`src/rtl/morra_match_sequencer.sv`:
```
// Sequencer for one MorraCinese game core: game start/config, per-manche move
// collection from two independent players, single-cycle issue, result reporting.
module morra_match_sequencer #(
  parameter int unsigned TIMEOUT_CYCLES = 255,
  parameter int unsigned TO_W           = 16
) (
  input  logic       clk,
  input  logic       rst_n,
  input  logic       start_req,
  input  logic [3:0] start_len,
  output logic       start_ack,
  input  logic       p1_valid,
  input  logic [1:0] p1_move,
  output logic       p1_ready,
  input  logic       p2_valid,
  input  logic [1:0] p2_move,
  output logic       p2_ready,
  output logic       core_inizia,
  output logic [1:0] core_primo,
  output logic [1:0] core_secondo,
  input  logic [1:0] core_manche,
  input  logic [1:0] core_partita,
  output logic       res_valid,
  input  logic       res_ready,
  output logic [1:0] res_manche,
  output logic [1:0] res_partita,
  output logic [4:0] res_index,
  output logic       busy,
  output logic       timeout_err
);

  typedef enum logic [2:0] {
    S_IDLE, S_CONFIG, S_COLLECT, S_ISSUE, S_CAPTURE, S_REPORT
  } state_t;

  state_t          state;
  logic [1:0]      mv1_q, mv2_q;
  logic [TO_W-1:0] to_cnt;

  logic            take1, take2, got1, got2, expire;
  logic [1:0]      mv1_n, mv2_n;
  logic [TO_W-1:0] to_cnt_inc;

  // pN_ready is only ever high in COLLECT, and low there once N's move is held.
  always_comb begin
    take1      = p1_valid & p1_ready;
    take2      = p2_valid & p2_ready;
    got1       = ~p1_ready | take1;
    got2       = ~p2_ready | take2;
    mv1_n      = take1 ? p1_move : mv1_q;
    mv2_n      = take2 ? p2_move : mv2_q;
    to_cnt_inc = to_cnt + TO_W'(1);
    expire     = (to_cnt_inc == TO_W'(TIMEOUT_CYCLES));
  end

  // Outputs are loaded on the edge that enters a state, so each registered
  // output is valid for exactly the cycles spent in that state.
  // NOTE: every register here is updated with <= so all of them sample the
  // pre-edge values; a blocking = would let later statements see new values.
  always_ff @(posedge clk or negedge rst_n) begin
    if (!rst_n) begin
      // NOTE: every register, including the move latches, is reset; the
      // sequencer holds no storage array that could be left unreset.
      state        <= S_IDLE;
      mv1_q        <= 2'b00;
      mv2_q        <= 2'b00;
      to_cnt       <= '0;
      start_ack    <= 1'b0;
      p1_ready     <= 1'b0;
      p2_ready     <= 1'b0;
      core_inizia  <= 1'b0;
      core_primo   <= 2'b00;
      core_secondo <= 2'b00;
      res_valid    <= 1'b0;
      res_manche   <= 2'b00;
      res_partita  <= 2'b00;
      res_index    <= 5'd0;
      busy         <= 1'b0;
      timeout_err  <= 1'b0;
    end else begin
      start_ack    <= 1'b0;
      timeout_err  <= 1'b0;
      core_inizia  <= 1'b0;
      core_primo   <= 2'b00;
      core_secondo <= 2'b00;

      unique case (state)
        S_IDLE: begin
          if (start_req) begin
            start_ack    <= 1'b1;
            core_inizia  <= 1'b1;
            core_primo   <= start_len[3:2];
            core_secondo <= start_len[1:0];
            res_index    <= 5'd0;
            busy         <= 1'b1;
            state        <= S_CONFIG;
          end
        end

        S_CONFIG: begin
          to_cnt   <= '0;
          p1_ready <= 1'b1;
          p2_ready <= 1'b1;
          state    <= S_COLLECT;
        end

        S_COLLECT: begin
          to_cnt <= to_cnt_inc;
          if (expire) begin
            // Abort wins over any transfer landing in the same cycle.
            timeout_err <= 1'b1;
            busy        <= 1'b0;
            p1_ready    <= 1'b0;
            p2_ready    <= 1'b0;
            mv1_q       <= 2'b00;
            mv2_q       <= 2'b00;
            state       <= S_IDLE;
          end else begin
            if (take1) begin
              mv1_q    <= p1_move;
              p1_ready <= 1'b0;
            end
            if (take2) begin
              mv2_q    <= p2_move;
              p2_ready <= 1'b0;
            end
            if (got1 && got2) begin
              core_primo   <= mv1_n;
              core_secondo <= mv2_n;
              state        <= S_ISSUE;
            end
          end
        end

        S_ISSUE: begin
          mv1_q <= 2'b00;
          mv2_q <= 2'b00;
          state <= S_CAPTURE;
        end

        S_CAPTURE: begin
          res_manche  <= core_manche;
          res_partita <= core_partita;
          res_index   <= res_index + 5'd1;
          res_valid   <= 1'b1;
          state       <= S_REPORT;
        end

        S_REPORT: begin
          if (res_ready) begin
            res_valid <= 1'b0;
            if (res_partita != 2'b00) begin
              busy  <= 1'b0;
              state <= S_IDLE;
            end else begin
              to_cnt   <= '0;
              p1_ready <= 1'b1;
              p2_ready <= 1'b1;
              state    <= S_COLLECT;
            end
          end
        end

        default: state <= S_IDLE;
      endcase
    end
  end

endmodule

```
`config.mk`:
```
export PLATFORM = asap7
export DESIGN_NAME = morra_match_sequencer
export DESIGN_NICKNAME = d
export VERILOG_FILES = /design/src/rtl/morra_match_sequencer.sv
export SDC_FILE = /design/constraint.sdc
export NUM_CORES = 1
export LEC_CHECK = 0
export ABC_AREA = 1
export BUFFER_PORTS_ARGS = -buffer_cell BUFx4_ASAP7_75t_R
export CAP_MARGIN = 0
export CORE_MARGIN = 1.5
export CORE_UTILIZATION = 60
export CORNER = TC
export CTS_BUF_LIST = BUFx4_ASAP7_75t_R BUFx8_ASAP7_75t_R BUFx16f_ASAP7_75t_R
export CTS_CLUSTER_DIAMETER = 20
export DETAILED_ROUTE_END_ITERATION = 8
export PLACE_DENSITY = 0.82
export SLEW_MARGIN = 20
export SYNTH_ARGS = -nofsm -noshare
export SYNTH_HDL_FRONTEND = slang
export SYNTH_SLANG_ARGS = --single-unit
```
`constraint.sdc`:
```
# times in ps, capacitances in fF
create_clock -name clk -period 508 [get_ports clk]
set_clock_uncertainty 20 [all_clocks]
set_input_delay 101.6 -clock clk [delete_from_list [all_inputs] [get_ports clk]]
set_output_delay 101.6 -clock clk [all_outputs]
set_load 2 [all_outputs]
```
# After elaboration in Yosys (flattened, before gate mapping)
# Cells that the tools add are included.
# word_totals
output_inout_bits,20
inputBits,18
regBits,42
word_cells,96
# classes
n_bitwise,6
n_reduce_logical,15
add_sub_neg,2
eq_ne,14
mux,44
# ops
operator,count
16-bit one-hot mux with 3 select lines,1
16-bit two-way mux,2
2-bit two-way mux,11
3-bit one-hot mux with 6 select lines,1
"16-bit by 1-bit adder with 16-bit output, second input constant",1
"16-bit by 8-bit equality test with 1-bit output, second input constant",1
2-bit one-hot mux with 2 select lines,4
1-bit two-way mux,15
3-bit two-way mux,4
"2-bit != test, second input constant",5
5-bit one-hot mux with 2 select lines,1
"3-bit != test, second input constant",3
1-bit one-hot mux with 3 select lines,3
4-bit AND reduction,2
2-bit nonzero test,4
"3-bit by 2-bit equality test with 1-bit output, second input constant",2
"3-bit equality test, second input constant",2
3-bit AND reduction,2
3-bit nonzero test,2
"5-bit by 1-bit adder with 5-bit output, second input constant",1
5-bit two-way mux,1
5-bit AND reduction,1
2-bit AND reduction,2
"3-bit by 1-bit equality test with 1-bit output, second input constant",1
6 further kinds,9

# Depth between registers and ports, before layout
# Gate-level depths: netlist of the first run.
# logic_depth
depth_word,6
depth_mapped,12
mapped_depth_nobuf,11

# Worst setup path after synthesis of the first run
# No wires, ideal clock.
# synth_path
kind,reg-to-reg
startpoint,register to_cnt[4]
endpoint,register core_primo[0]
path_slack_ps,157.0
t_arrival_ps,304.4
synth_period_minus_slack_ps,351.0
t_required_ps,461.4
stages_incl_launch_ff,9
n_path_buf,0
setup_time_ps,26.6
cell_sequence,DFFASRHQNx1 > NOR2x1 > NAND3x1 > NOR2x2 > XOR2x2 > NOR3x1 > AOI21x1 > NAND2x1 > OAI22x1
# synth_between
elab_chain_cells,4
# synth_lines
item,line,source
start: declaration,38,logic [TO_W-1:0] to_cnt;
start signal: assignment,108,to_cnt <= to_cnt_inc;
16-bit by 1-bit adder with 16-bit output,52,to_cnt_inc = to_cnt + TO_W'(1);
16-bit by 8-bit equality test with 1-bit output,53,expire = (to_cnt_inc == TO_W'(TIMEOUT_CYCLES));
2-bit two-way mux,109,if (expire) begin
2-bit one-hot mux with 2 select lines,87,unique case (state)
end signal: assignment,92,core_primo <= start_len[3:2];
end signal: assignment,128,core_primo <= mv1_n;
end: declaration,19,"output logic [1:0] core_primo,"
# No other way between the ends.
# A chain may end at the register's enable or synchronous reset.

# Worst setup path after layout of the first run
# layout_path
startpoint,register state[0]
endpoint,register to_cnt[6]
# layout_between
elab_chain_cells,3
word_cells_on_any_way,8
cone_classes,5 x eq/ne; 1 x mux; 2 x reduce/logical
# layout_lines
item,line,source
start: declaration,36,state_t state;
start signal: assignment,64,state <= S_IDLE;
start signal: assignment,96,state <= S_CONFIG;
start signal: assignment,104,state <= S_COLLECT;
"3-bit equality test, or another cell as far along",87,
2-bit != test (no line) or 3-bit nonzero test (tied branches),n/a,
3-bit AND reduction (no line),n/a,
# Parallel ways exist; a longest one is shown, timed or not.

==> flow_summary.json, run 1 <==
{
  "cts_tree": "built",
  "timing.rr.end": "to_cnt[6]",
  "rsz0062_at_grt": "no",
  "io_buffers": 37,
  "rr_worst_depth": 9,
  "ys_top_cells_by_area": "DFFASRHQNx1 42%, NAND2x1 7.3%, INVx1 6.3%",
  "worstPathRequired_ps": 528,
  "dr.pass1.iters": 3,
  "nets": 385,
  "antenna_left": 0,
  "async_flop_share_pct": 100,
  "synth_area_um2": 38.3,
  "grt_max_degree": 43,
  "syn_area_per_cell_um2": 0.134,
  "drive_above_1_share_pct": 23.1,
  "core_um2": 62.2,
  "clock_latency_ps": 57,
  "synth_fa_ha_area_share_pct": 0,
  "period_minus_slack_ps": 402,
  "worstReg2RegStart": "state[0]",
  "yosysMostFrequentCell": "INVx1",
  "crit_arrival_ps": 422,
  "cts_setup_buffers": 0,
  "cp-start-kind": "register",
  "htree_levels": 2,
  "start_util_pct": 61.6,
  "max_cap_violations": 0,
  "busiest_layer": "M2",
  "synthXorXnorAreaFrac_pct": 0.837,
  "grt_pass1_wl_mm": 1.17,
  "overflow": 0,
  "drt_iter0_markers": 77,
  "gp_congestion": 0.587,
  "hold_class": "primary input to async pin",
  "cts_buffers": 5,
  "cts_buffer_depth": 2,
  "die_width_um": 11.0,
  "drcViolationCount": 0,
  "route.vias.total": 2725,
  "whs_ps": 37.2,
  "diodes": 0,
  "critPathMaxFanout": 13,
  "fmax_mhz": 2490,
  "cts_resized": 0,
  "status": "completed",
  "clock_sinks": 42,
  "dieArea_um2": 121,
  "cts_root_buffer": "BUFx4",
  "wl_per_cell_um": 1.64,
  "pre_cts_ws_ps": 113,
  "fin_util_pct": 73.8,
  "leakage_uw": 0.0316,
  "m3_usage_pct": 15.3,
  "slew_viol_final": 0,
  "cp-end-kind": "register",
  "setup_ws_ps": 106,
  "finalPower_uw": 390,
  "synthDistinctLibCells": 28,
  "yosysTopAreaCellShare_pct": 41.6,
  "clk_transition_reported_paths_ps": 26,
  "fp.dieH_um": 11.0,
  "area_growth_pct": 19.7,
  "place_hpwl_um": 580,
  "grt_pass1_vias": 2559,
  "synthSimpleGateAreaFrac_pct": 30.4,
  "synthTopCellsByCount": "55 x INVx1, 42 x DFFASRHQNx1, 32 x NAND2x1",
  "regToRegSetupSlack_ps": 106,
  "worstSetupPathType": "register to register",
  "synth_top_area_cell": "DFFASRHQNx1",
  "yosysWarnings": 1,
  "final_hold_viol_count": 0,
  "finalSetupViolCount": 0,
  "ys_seq_area_share_pct": 41.6,
  "cts_hold_buf": 0,
  "syn_inst": 287,
  "synth-compound-area-share_pct": 19.5,
  "grt_util_all_layers_pct": 7.27,
  "fin_crit_sh_pct": 79.0,
  "grtUsagem2_pct": 15.5,
  "setup-tns-final_ps": 0,
  "rows": 29,
  "ios": 38,
  "power.density_mw_per_mm2": 8500,
  "synth_comb_area_leader": "simple AND/OR/NAND/NOR gates",
  "ys.flop_type": "DFFASRHQNx1",
  "peakVddDrop_v": 0.00225,
  "tightest_slew_ps": 99.7,
  "vias_per_cell": 6.40,
  "synth_seq_cells": 42,
  "finalWirelength_um": 699,
  "slew_headroom_pct": 68.8,
  "m4_usage_pct": 2.69
}
[stage by stage]
step / instances / instance area [um^2]
global placement: 418 / 45.1
CTS: 426 / 45.9
floorplan: 328 / 40.1
finish: 426 / 45.9
global route: 426 / 45.9
detailed placement: 418 / 45.1
[registers in the layout, summed over array words and instances, names as in the netlist, 2 cells and up]
register,cells
res_manche,2
to_cnt,16
mv2_q,2
state,3
core_primo,2
core_secondo,2
mv1_q,2
res_index,5
res_partita,2
[cell type report]
| class | instances | area [um^2] |
|---|---|---|
| tie | 42 | 1.84 |
| tap | 58 | 1.69 |
| clock inverter | 3 | 0.248 |
| clock buffer | 5 | 0.510 |
| timing repair buffer | 37 | 3.78 |
| fill | 313 | 16.3 |
| inverter | 56 | 2.46 |
| multi-input combinational | 183 | 19.4 |
| sequential | 42 | 15.9 |
[placed cells by master (no fill, tap or decap)]
cell	instances
AND2x2	9
AND2x4	1
AND3x1	17
AO21x1	12
AO221x1	1
AO32x1	9
AOI21x1	11
BUFx4	42
DFFASRHQNx1	42
INVx1	55
INVx2	2
INVx3	1
INVx6	1
NAND2x1	32
NAND2x2	6
NAND3x1	2
NOR2x1	27
NOR2x2	9
NOR3x1	4
NOR3x2	1
OA211x2	4
OA21x2	5
OAI21x1	18
OAI22x1	6
OR2x2	2
OR3x1	5
TIEHIx1	42
XOR2x2	2
[worst max-delay path, stage by stage (launching register included)]
cell,delay (ps)
DFFASRHQNx1,96
INVx1,33
NAND2x2,26
NOR2x2,20
AND2x2,30
AO21x1,28
AOI21x1,49
INVx2,36
OAI21x1,18
AND3x1,27
[metal layers]
metal / part of all wire (%) / wire [um] / up-vias
M1: - / - / 1040
M2: 34 / 240 / 1488
M3: 52 / 365 / 174
M4: 11 / 74 / 23
M5: 2.6 / 18 / 0
M6: 0 / 0 / 0
M7: 0 / 0 / -
[kinds of logic after synthesis]
family                    Yosys count
and+or+nand+nor                   115
AOI/OAI and AO/OA                  66
buffers and inverters              61
DFF                                42
xor gates and xnor gates            2
other                               1
[worst max-delay path by stage]
stage,slack (ps),endpoint,startpoint,cells after the start
5_1_grt,93,to_cnt[6],state[0],9
4_1_cts,111,to_cnt[6],state[0],9
2_1_floorplan,157,core_primo[0],to_cnt[4],8
3_3_place_gp,122,to_cnt[6],state[0],9
6_report,106,to_cnt[6],state[0],9
3_5_place_dp,113,to_cnt[6],state[0],9
[power by group]
group | internal, uW | leakage (uW) | switching, uW | total, uW
clock network | 20.6 | 0.000878 | 33.6 | 54.3
logic | 83.2 | 0.0243 | 115 | 198
registers | 110 | 0.00641 | 27.8 | 137
total | 213 | 0.0316 | 177 | 390
Power figures use the tool's default switching activity.
==> run 2, diff against run 1 <==
CORE_UTILIZATION = 58   (was 60)
PLACE_DENSITY = 0.79   (was 0.82)
clock period = 410 ps   (was 508 ps; I/O delays follow)
==> flow_summary.json, run 2 (synthesis results as in run 1) <==
{
  "leakage_uw": 0.0329,
  "finalWirelength_um": 716,
  "cpLargestDelayFamily": "simple AND/OR/NAND/NOR gates",
  "fin_util_pct": 73.6,
  "grt_util_all_layers_pct": 7.34,
  "crit_buf_inv": 0,
  "dpl_cell_area_um2": 45.8,
  "cts_buffers": 5,
  "cts_tree": "built",
  "swShare_pct": 43.6,
  "fp.dieH_um": 11.1,
  "critPathMaxFanout": 6,
  "peakVddDrop_v": 0.00248,
  "vias_per_cell": 6.27,
  "clk_transition_reported_paths_ps": 25,
  "cts_setup_buffers": 0,
  "timing.rr.end": "core_secondo[0]",
  "largest_register": "to_cnt",
  "cts_root_buffer": "BUFx4",
  "period_minus_slack_ps": 374,
  "grt_pass1_vias": 2568,
  "cts_buffer_depth": 2,
  "tightest_slew_ps": 111,
  "m2_length_um": 241,
  "routed-wl-m3_um": 392,
  "dieArea_um2": 124,
  "fin_cells": 434,
  "htree_levels": 2,
  "status": "completed",
  "area_growth_pct": 21.8,
  "route.vias.total": 2722,
  "ios": 38,
  "die_width_um": 11.1,
  "nets": 393,
  "rsz0062_at_grt": "no",
  "drt_iter0_markers": 58,
  "grt_pass1_wl_mm": 1.18,
  "regToRegSetupSlack_ps": 36,
  "rows": 29,
  "fillers": 328,
  "worstSetupPathType": "register to register",
  "start_util_pct": 60.4,
  "power.density_mw_per_mm2": 10800,
  "core_um2": 63.4,
  "diodes": 0,
  "setup-tns-final_ps": 0,
  "fin_crit_sh_pct": 91.3,
  "crit_chain": "NOR2x2 -> AND2x2 -> NAND2x1 -> NOR2x2 -> XOR2x2 -> NOR3x1 -> AOI21x1 -> NAND2x1 -> OAI22x1",
  "final_area_um2": 46.7,
  "dr.pass1.iters": 3,
  "clock_latency_ps": 56,
  "place_hpwl_um": 568,
  "cp-start-kind": "register",
  "finalPower_uw": 504,
  "cts_hold_buf": 0,
  "final_cell_mix": "55 x INVx1, 43 x BUFx4, 42 x DFFASRHQNx1, 42 x TIEHIx1, 32 x NAND2x1",
  "top_regs": "to_cnt: 16 flops, res_index: 5 flops, state: 3 flops",
  "largest_reg_flops": 16,
  "slew_viol_final": 0,
  "placed_cells": 426,
  "internal-power_uw": 285,
  "finalSetupViolCount": 0,
  "clock_sinks": 42,
  "io_buffers": 37,
  "worstPathRequired_ps": 427,
  "worstReg2RegStart": "to_cnt[6]",
  "grt_max_degree": 43,
  "max_cap_violations": 0,
  "wl_per_cell_um": 1.65,
  "rr_worst_depth": 9,
  "final_hold_viol_count": 0,
  "slowest_stage": "DFFASRHQNx1",
  "cts_resized": 0,
  "antenna_left": 0,
  "drcViolationCount": 0,
  "gp_congestion": 0.572,
  "fmax_mhz": 2670,
  "final_common_cell": "INVx1",
  "regArea_um2": 15.9,
  "drive_above_1_share_pct": 24.7,
  "slowest_delay_ps": 91,
  "cp-end-kind": "register",
  "p_seq_share_pct": 32.4,
  "overflow": 0,
  "wl_m4_um": 59,
  "pwr-share-clk_pct": 14.6,
  "comb_power_share_pct": 53.0,
  "slew_headroom_pct": 65.2,
  "power.switching_uw": 220,
  "crit_arrival_ps": 392,
  "multi_input_area_um2": 19.4,
  "hold_class": "primary input to async pin"
}
run 2: cell count changes in the layout (fill, tap and decap cells not counted), sizes merged:
cell  previous run  this run
INV             59        57
BUF             42        52
run 2: worst max path at each step:
stage | start | to | cells after the start
after detailed placement | to_cnt[6] | core_primo[1] | 9
after CTS | to_cnt[6] | core_secondo[0] | 9
final | to_cnt[6] | core_secondo[0] | 9
after global placement | to_cnt[6] | core_primo[0] | 9
after global routing | to_cnt[6] | core_secondo[0] | 9
after floorplan | to_cnt[4] | core_primo[0] | 8
run 2: final cells by class:
type | count | share of cell area, %
Multi-Input combinational cell | 183 | 41.6
Sequential cell | 42 | 34.1
Timing Repair Buffer | 45 | 9.59
Inverter | 56 | 5.28
Tie cell | 42 | 3.94
Tap cell | 58 | 3.62
Clock buffer | 7 | 1.69
Clock inverter | 1 | 0.125
run 2: worst register-to-register path: stages (launching register included):
cell	delay (ps)
DFFASRHQNx1	91
NOR2x2	28
AND2x2	30
NAND2x1	17
NOR2x2	17
XOR2x2	42
NOR3x1	24
AOI21x1	42
NAND2x1	28
OAI22x1	16
run 2: layer usage:
layer	track usage [%]	vias to the layer above	share of wire (%)
M4	2.24	28	8.2
M1	-	1056	-
M7	0	-	0
M2	14.8	1495	34
M5	2.05	0	3.1
M6	0	0	0
M3	16.3	143	55
run 2: per-stage QoR:
| stage | hold slack (ps) | setup WS (ps) |
|---|---|---|
| final | 16.1 | 35.7 |
| after global routing | 18.7 | 23.6 |
| after detailed placement | 37.9 | 37.5 |
| after floorplan | 35.2 | 59.0 |
| after global placement | 37.7 | 43.2 |
| after CTS | 22.2 | 35.6 |
run 2: power groups by stage:
stage / clock network, uW / registers [uW] / logic [uW]
6_report: 73.6 / 163 / 267
4_1_cts: 74.5 / 163 / 269
2_1_floorplan: 0 / 166 / 197
3_5_place_dp: 0 / 166 / 268
5_1_grt: 77.8 / 166 / 281
3_3_place_gp: 0 / 166 / 267
==> run 3, diff against run 2 <==
CELL_PAD_IN_SITES_DETAIL_PLACEMENT = 1   (was default)
CELL_PAD_IN_SITES_GLOBAL_PLACEMENT = 1   (was default)
CORE_UTILIZATION = 46   (was 58)
SLEW_MARGIN = default   (was 20)
==> flow_summary.json, run 3 (synthesis results as in run 1) <==
{
  "slew_headroom_pct": 66.3,
  "rsz0062_at_grt": "no",
  "grt_pass1_vias": 2777,
  "top_regs": "to_cnt: 16 flops, res_index: 5 flops, state: 3 flops",
  "die_width_um": 12.1,
  "fin_util_pct": 58.1,
  "core_um2": 80.8,
  "route.vias.total": 2722,
  "largest_reg_flops": 16,
  "clock_latency_ps": 57,
  "worstReg2RegStart": "to_cnt[6]",
  "dpl_cell_area_um2": 46.1,
  "cts_buffer_depth": 2,
  "io_buffers": 37,
  "cts_buffers": 5,
  "nets": 393,
  "htree_levels": 2,
  "power.density_mw_per_mm2": 10900,
  "p_seq_share_pct": 32.0,
  "comb_power_share_pct": 52.8,
  "crit_arrival_ps": 392,
  "critPathMaxFanout": 6,
  "pwr-share-clk_pct": 15.3,
  "grt_util_all_layers_pct": 6.91,
  "finalWirelength_um": 812,
  "start_util_pct": 47.4,
  "largest_register": "to_cnt",
  "fillers": 637,
  "status": "completed",
  "dieArea_um2": 147,
  "vias_per_cell": 6.16,
  "drive_above_1_share_pct": 24.7,
  "clock_sinks": 42,
  "grt_pass1_wl_mm": 1.34,
  "whs_ps": 17.6,
  "fp.dieH_um": 12.1,
  "setup-tns-final_ps": 0,
  "worstSetupPathType": "register to register",
  "final_area_um2": 47.0,
  "cp-start-kind": "register",
  "antenna_left": 0,
  "diodes": 0,
  "tightest_slew_ps": 108,
  "cts_hold_buf": 0,
  "cts_tree": "built",
  "cts_setup_buffers": 0,
  "cts_resized": 0,
  "finalSetupViolCount": 0,
  "internal-power_uw": 286,
  "final_cell_mix": "55 x INVx1, 43 x BUFx4, 42 x DFFASRHQNx1, 42 x TIEHIx1, 32 x NAND2x1",
  "swShare_pct": 44.1,
  "rows": 33,
  "place_hpwl_um": 658,
  "power.switching_uw": 226,
  "wl_per_cell_um": 1.84,
  "drt_iter0_markers": 25,
  "cp-end-kind": "register",
  "drcViolationCount": 0,
  "fmax_mhz": 2670,
  "ios": 38,
  "timing.rr.end": "core_primo[0]",
  "regToRegSetupSlack_ps": 35,
  "final_hold_viol_count": 0,
  "final_common_cell": "INVx1",
  "grt_max_degree": 43,
  "peakVddDrop_v": 0.00258,
  "period_minus_slack_ps": 375,
  "hold_class": "primary input to async pin",
  "gp_congestion": 0.564,
  "max_cap_violations": 0,
  "slew_viol_final": 0,
  "rr_worst_depth": 9,
  "leakage_uw": 0.0330,
  "area_growth_pct": 22.6,
  "cts_root_buffer": "BUFx4",
  "clk_transition_reported_paths_ps": 26,
  "fin_crit_sh_pct": 91.4,
  "dr.pass1.iters": 2,
  "overflow": 0,
  "worstPathRequired_ps": 427
}
## run 3: changes by cell type in the layout (fill, tap and decap cells not counted)
| cell | previous run | this run |
|---|---|---|
| INVx6 | 0 | 1 |
| INVx2 | 2 | 1 |
## run 3: worst max-delay path by stage
| stage | start | to | depth (start not counted) |
|---|---|---|---|
| 2_1_floorplan | to_cnt[4] | core_primo[0] | 8 |
| 3_3_place_gp | to_cnt[6] | core_secondo[0] | 9 |
| 3_5_place_dp | to_cnt[6] | core_primo[1] | 9 |
| 4_1_cts | to_cnt[6] | core_secondo[0] | 9 |
| 5_1_grt | to_cnt[6] | core_primo[1] | 9 |
| 6_report | to_cnt[6] | core_primo[0] | 9 |
## run 3: metal layers
metal	global-route usage, %	routed length, um	vias up
M2	13.9	299	1550
M1	-	-	1056
M3	15.3	439	90
M5	1.76	25	0
M7	0	0	-
M4	2.35	48	26
M6	0	0	0
## run 3: per-stage QoR
step / worst slack, ps / std cells / power (uW)
after floorplan: 59.0 / 328 / 363
after global placement: 40.0 / 434 / 435
after detailed placement: 36.4 / 434 / 439
after CTS: 34.5 / 442 / 515
after global routing: 21.0 / 442 / 533
final: 35.5 / 442 / 512
## run 3: critical path, cell delays in order, from the launching register on
cell and delay (ps):
DFFASRHQNx1 92, NOR2x2 28, AND2x2 30, NAND2x1 17, NOR2x2 17, XOR2x2 42, NOR3x1 24, AOI21x1 42
NAND2x1 26, OAI22x1 16
## run 3: layout make-up
type                       count  area, um^2  area share [%]
clock buffer                   7       0.787            1.68
clock inverter                 1       0.117           0.248
inverter                      56        2.46            5.25
multi-input combinational    183        19.4            41.4
sequential                    42        15.9            33.9
tap                           66        1.92            4.10
tie                           42        1.84            3.91
timing repair buffer          45        4.48            9.53
## run 3: power groups by stage
| stage | registers [uW] | logic [uW] | clock network, uW |
|---|---|---|---|
| finish | 163 | 270 | 78.2 |
| global route | 166 | 284 | 82.8 |
| CTS | 164 | 273 | 79.0 |
| detailed placement | 166 | 272 | 0 |
| global placement | 166 | 268 | 0 |
| floorplan | 166 | 197 | 0 |
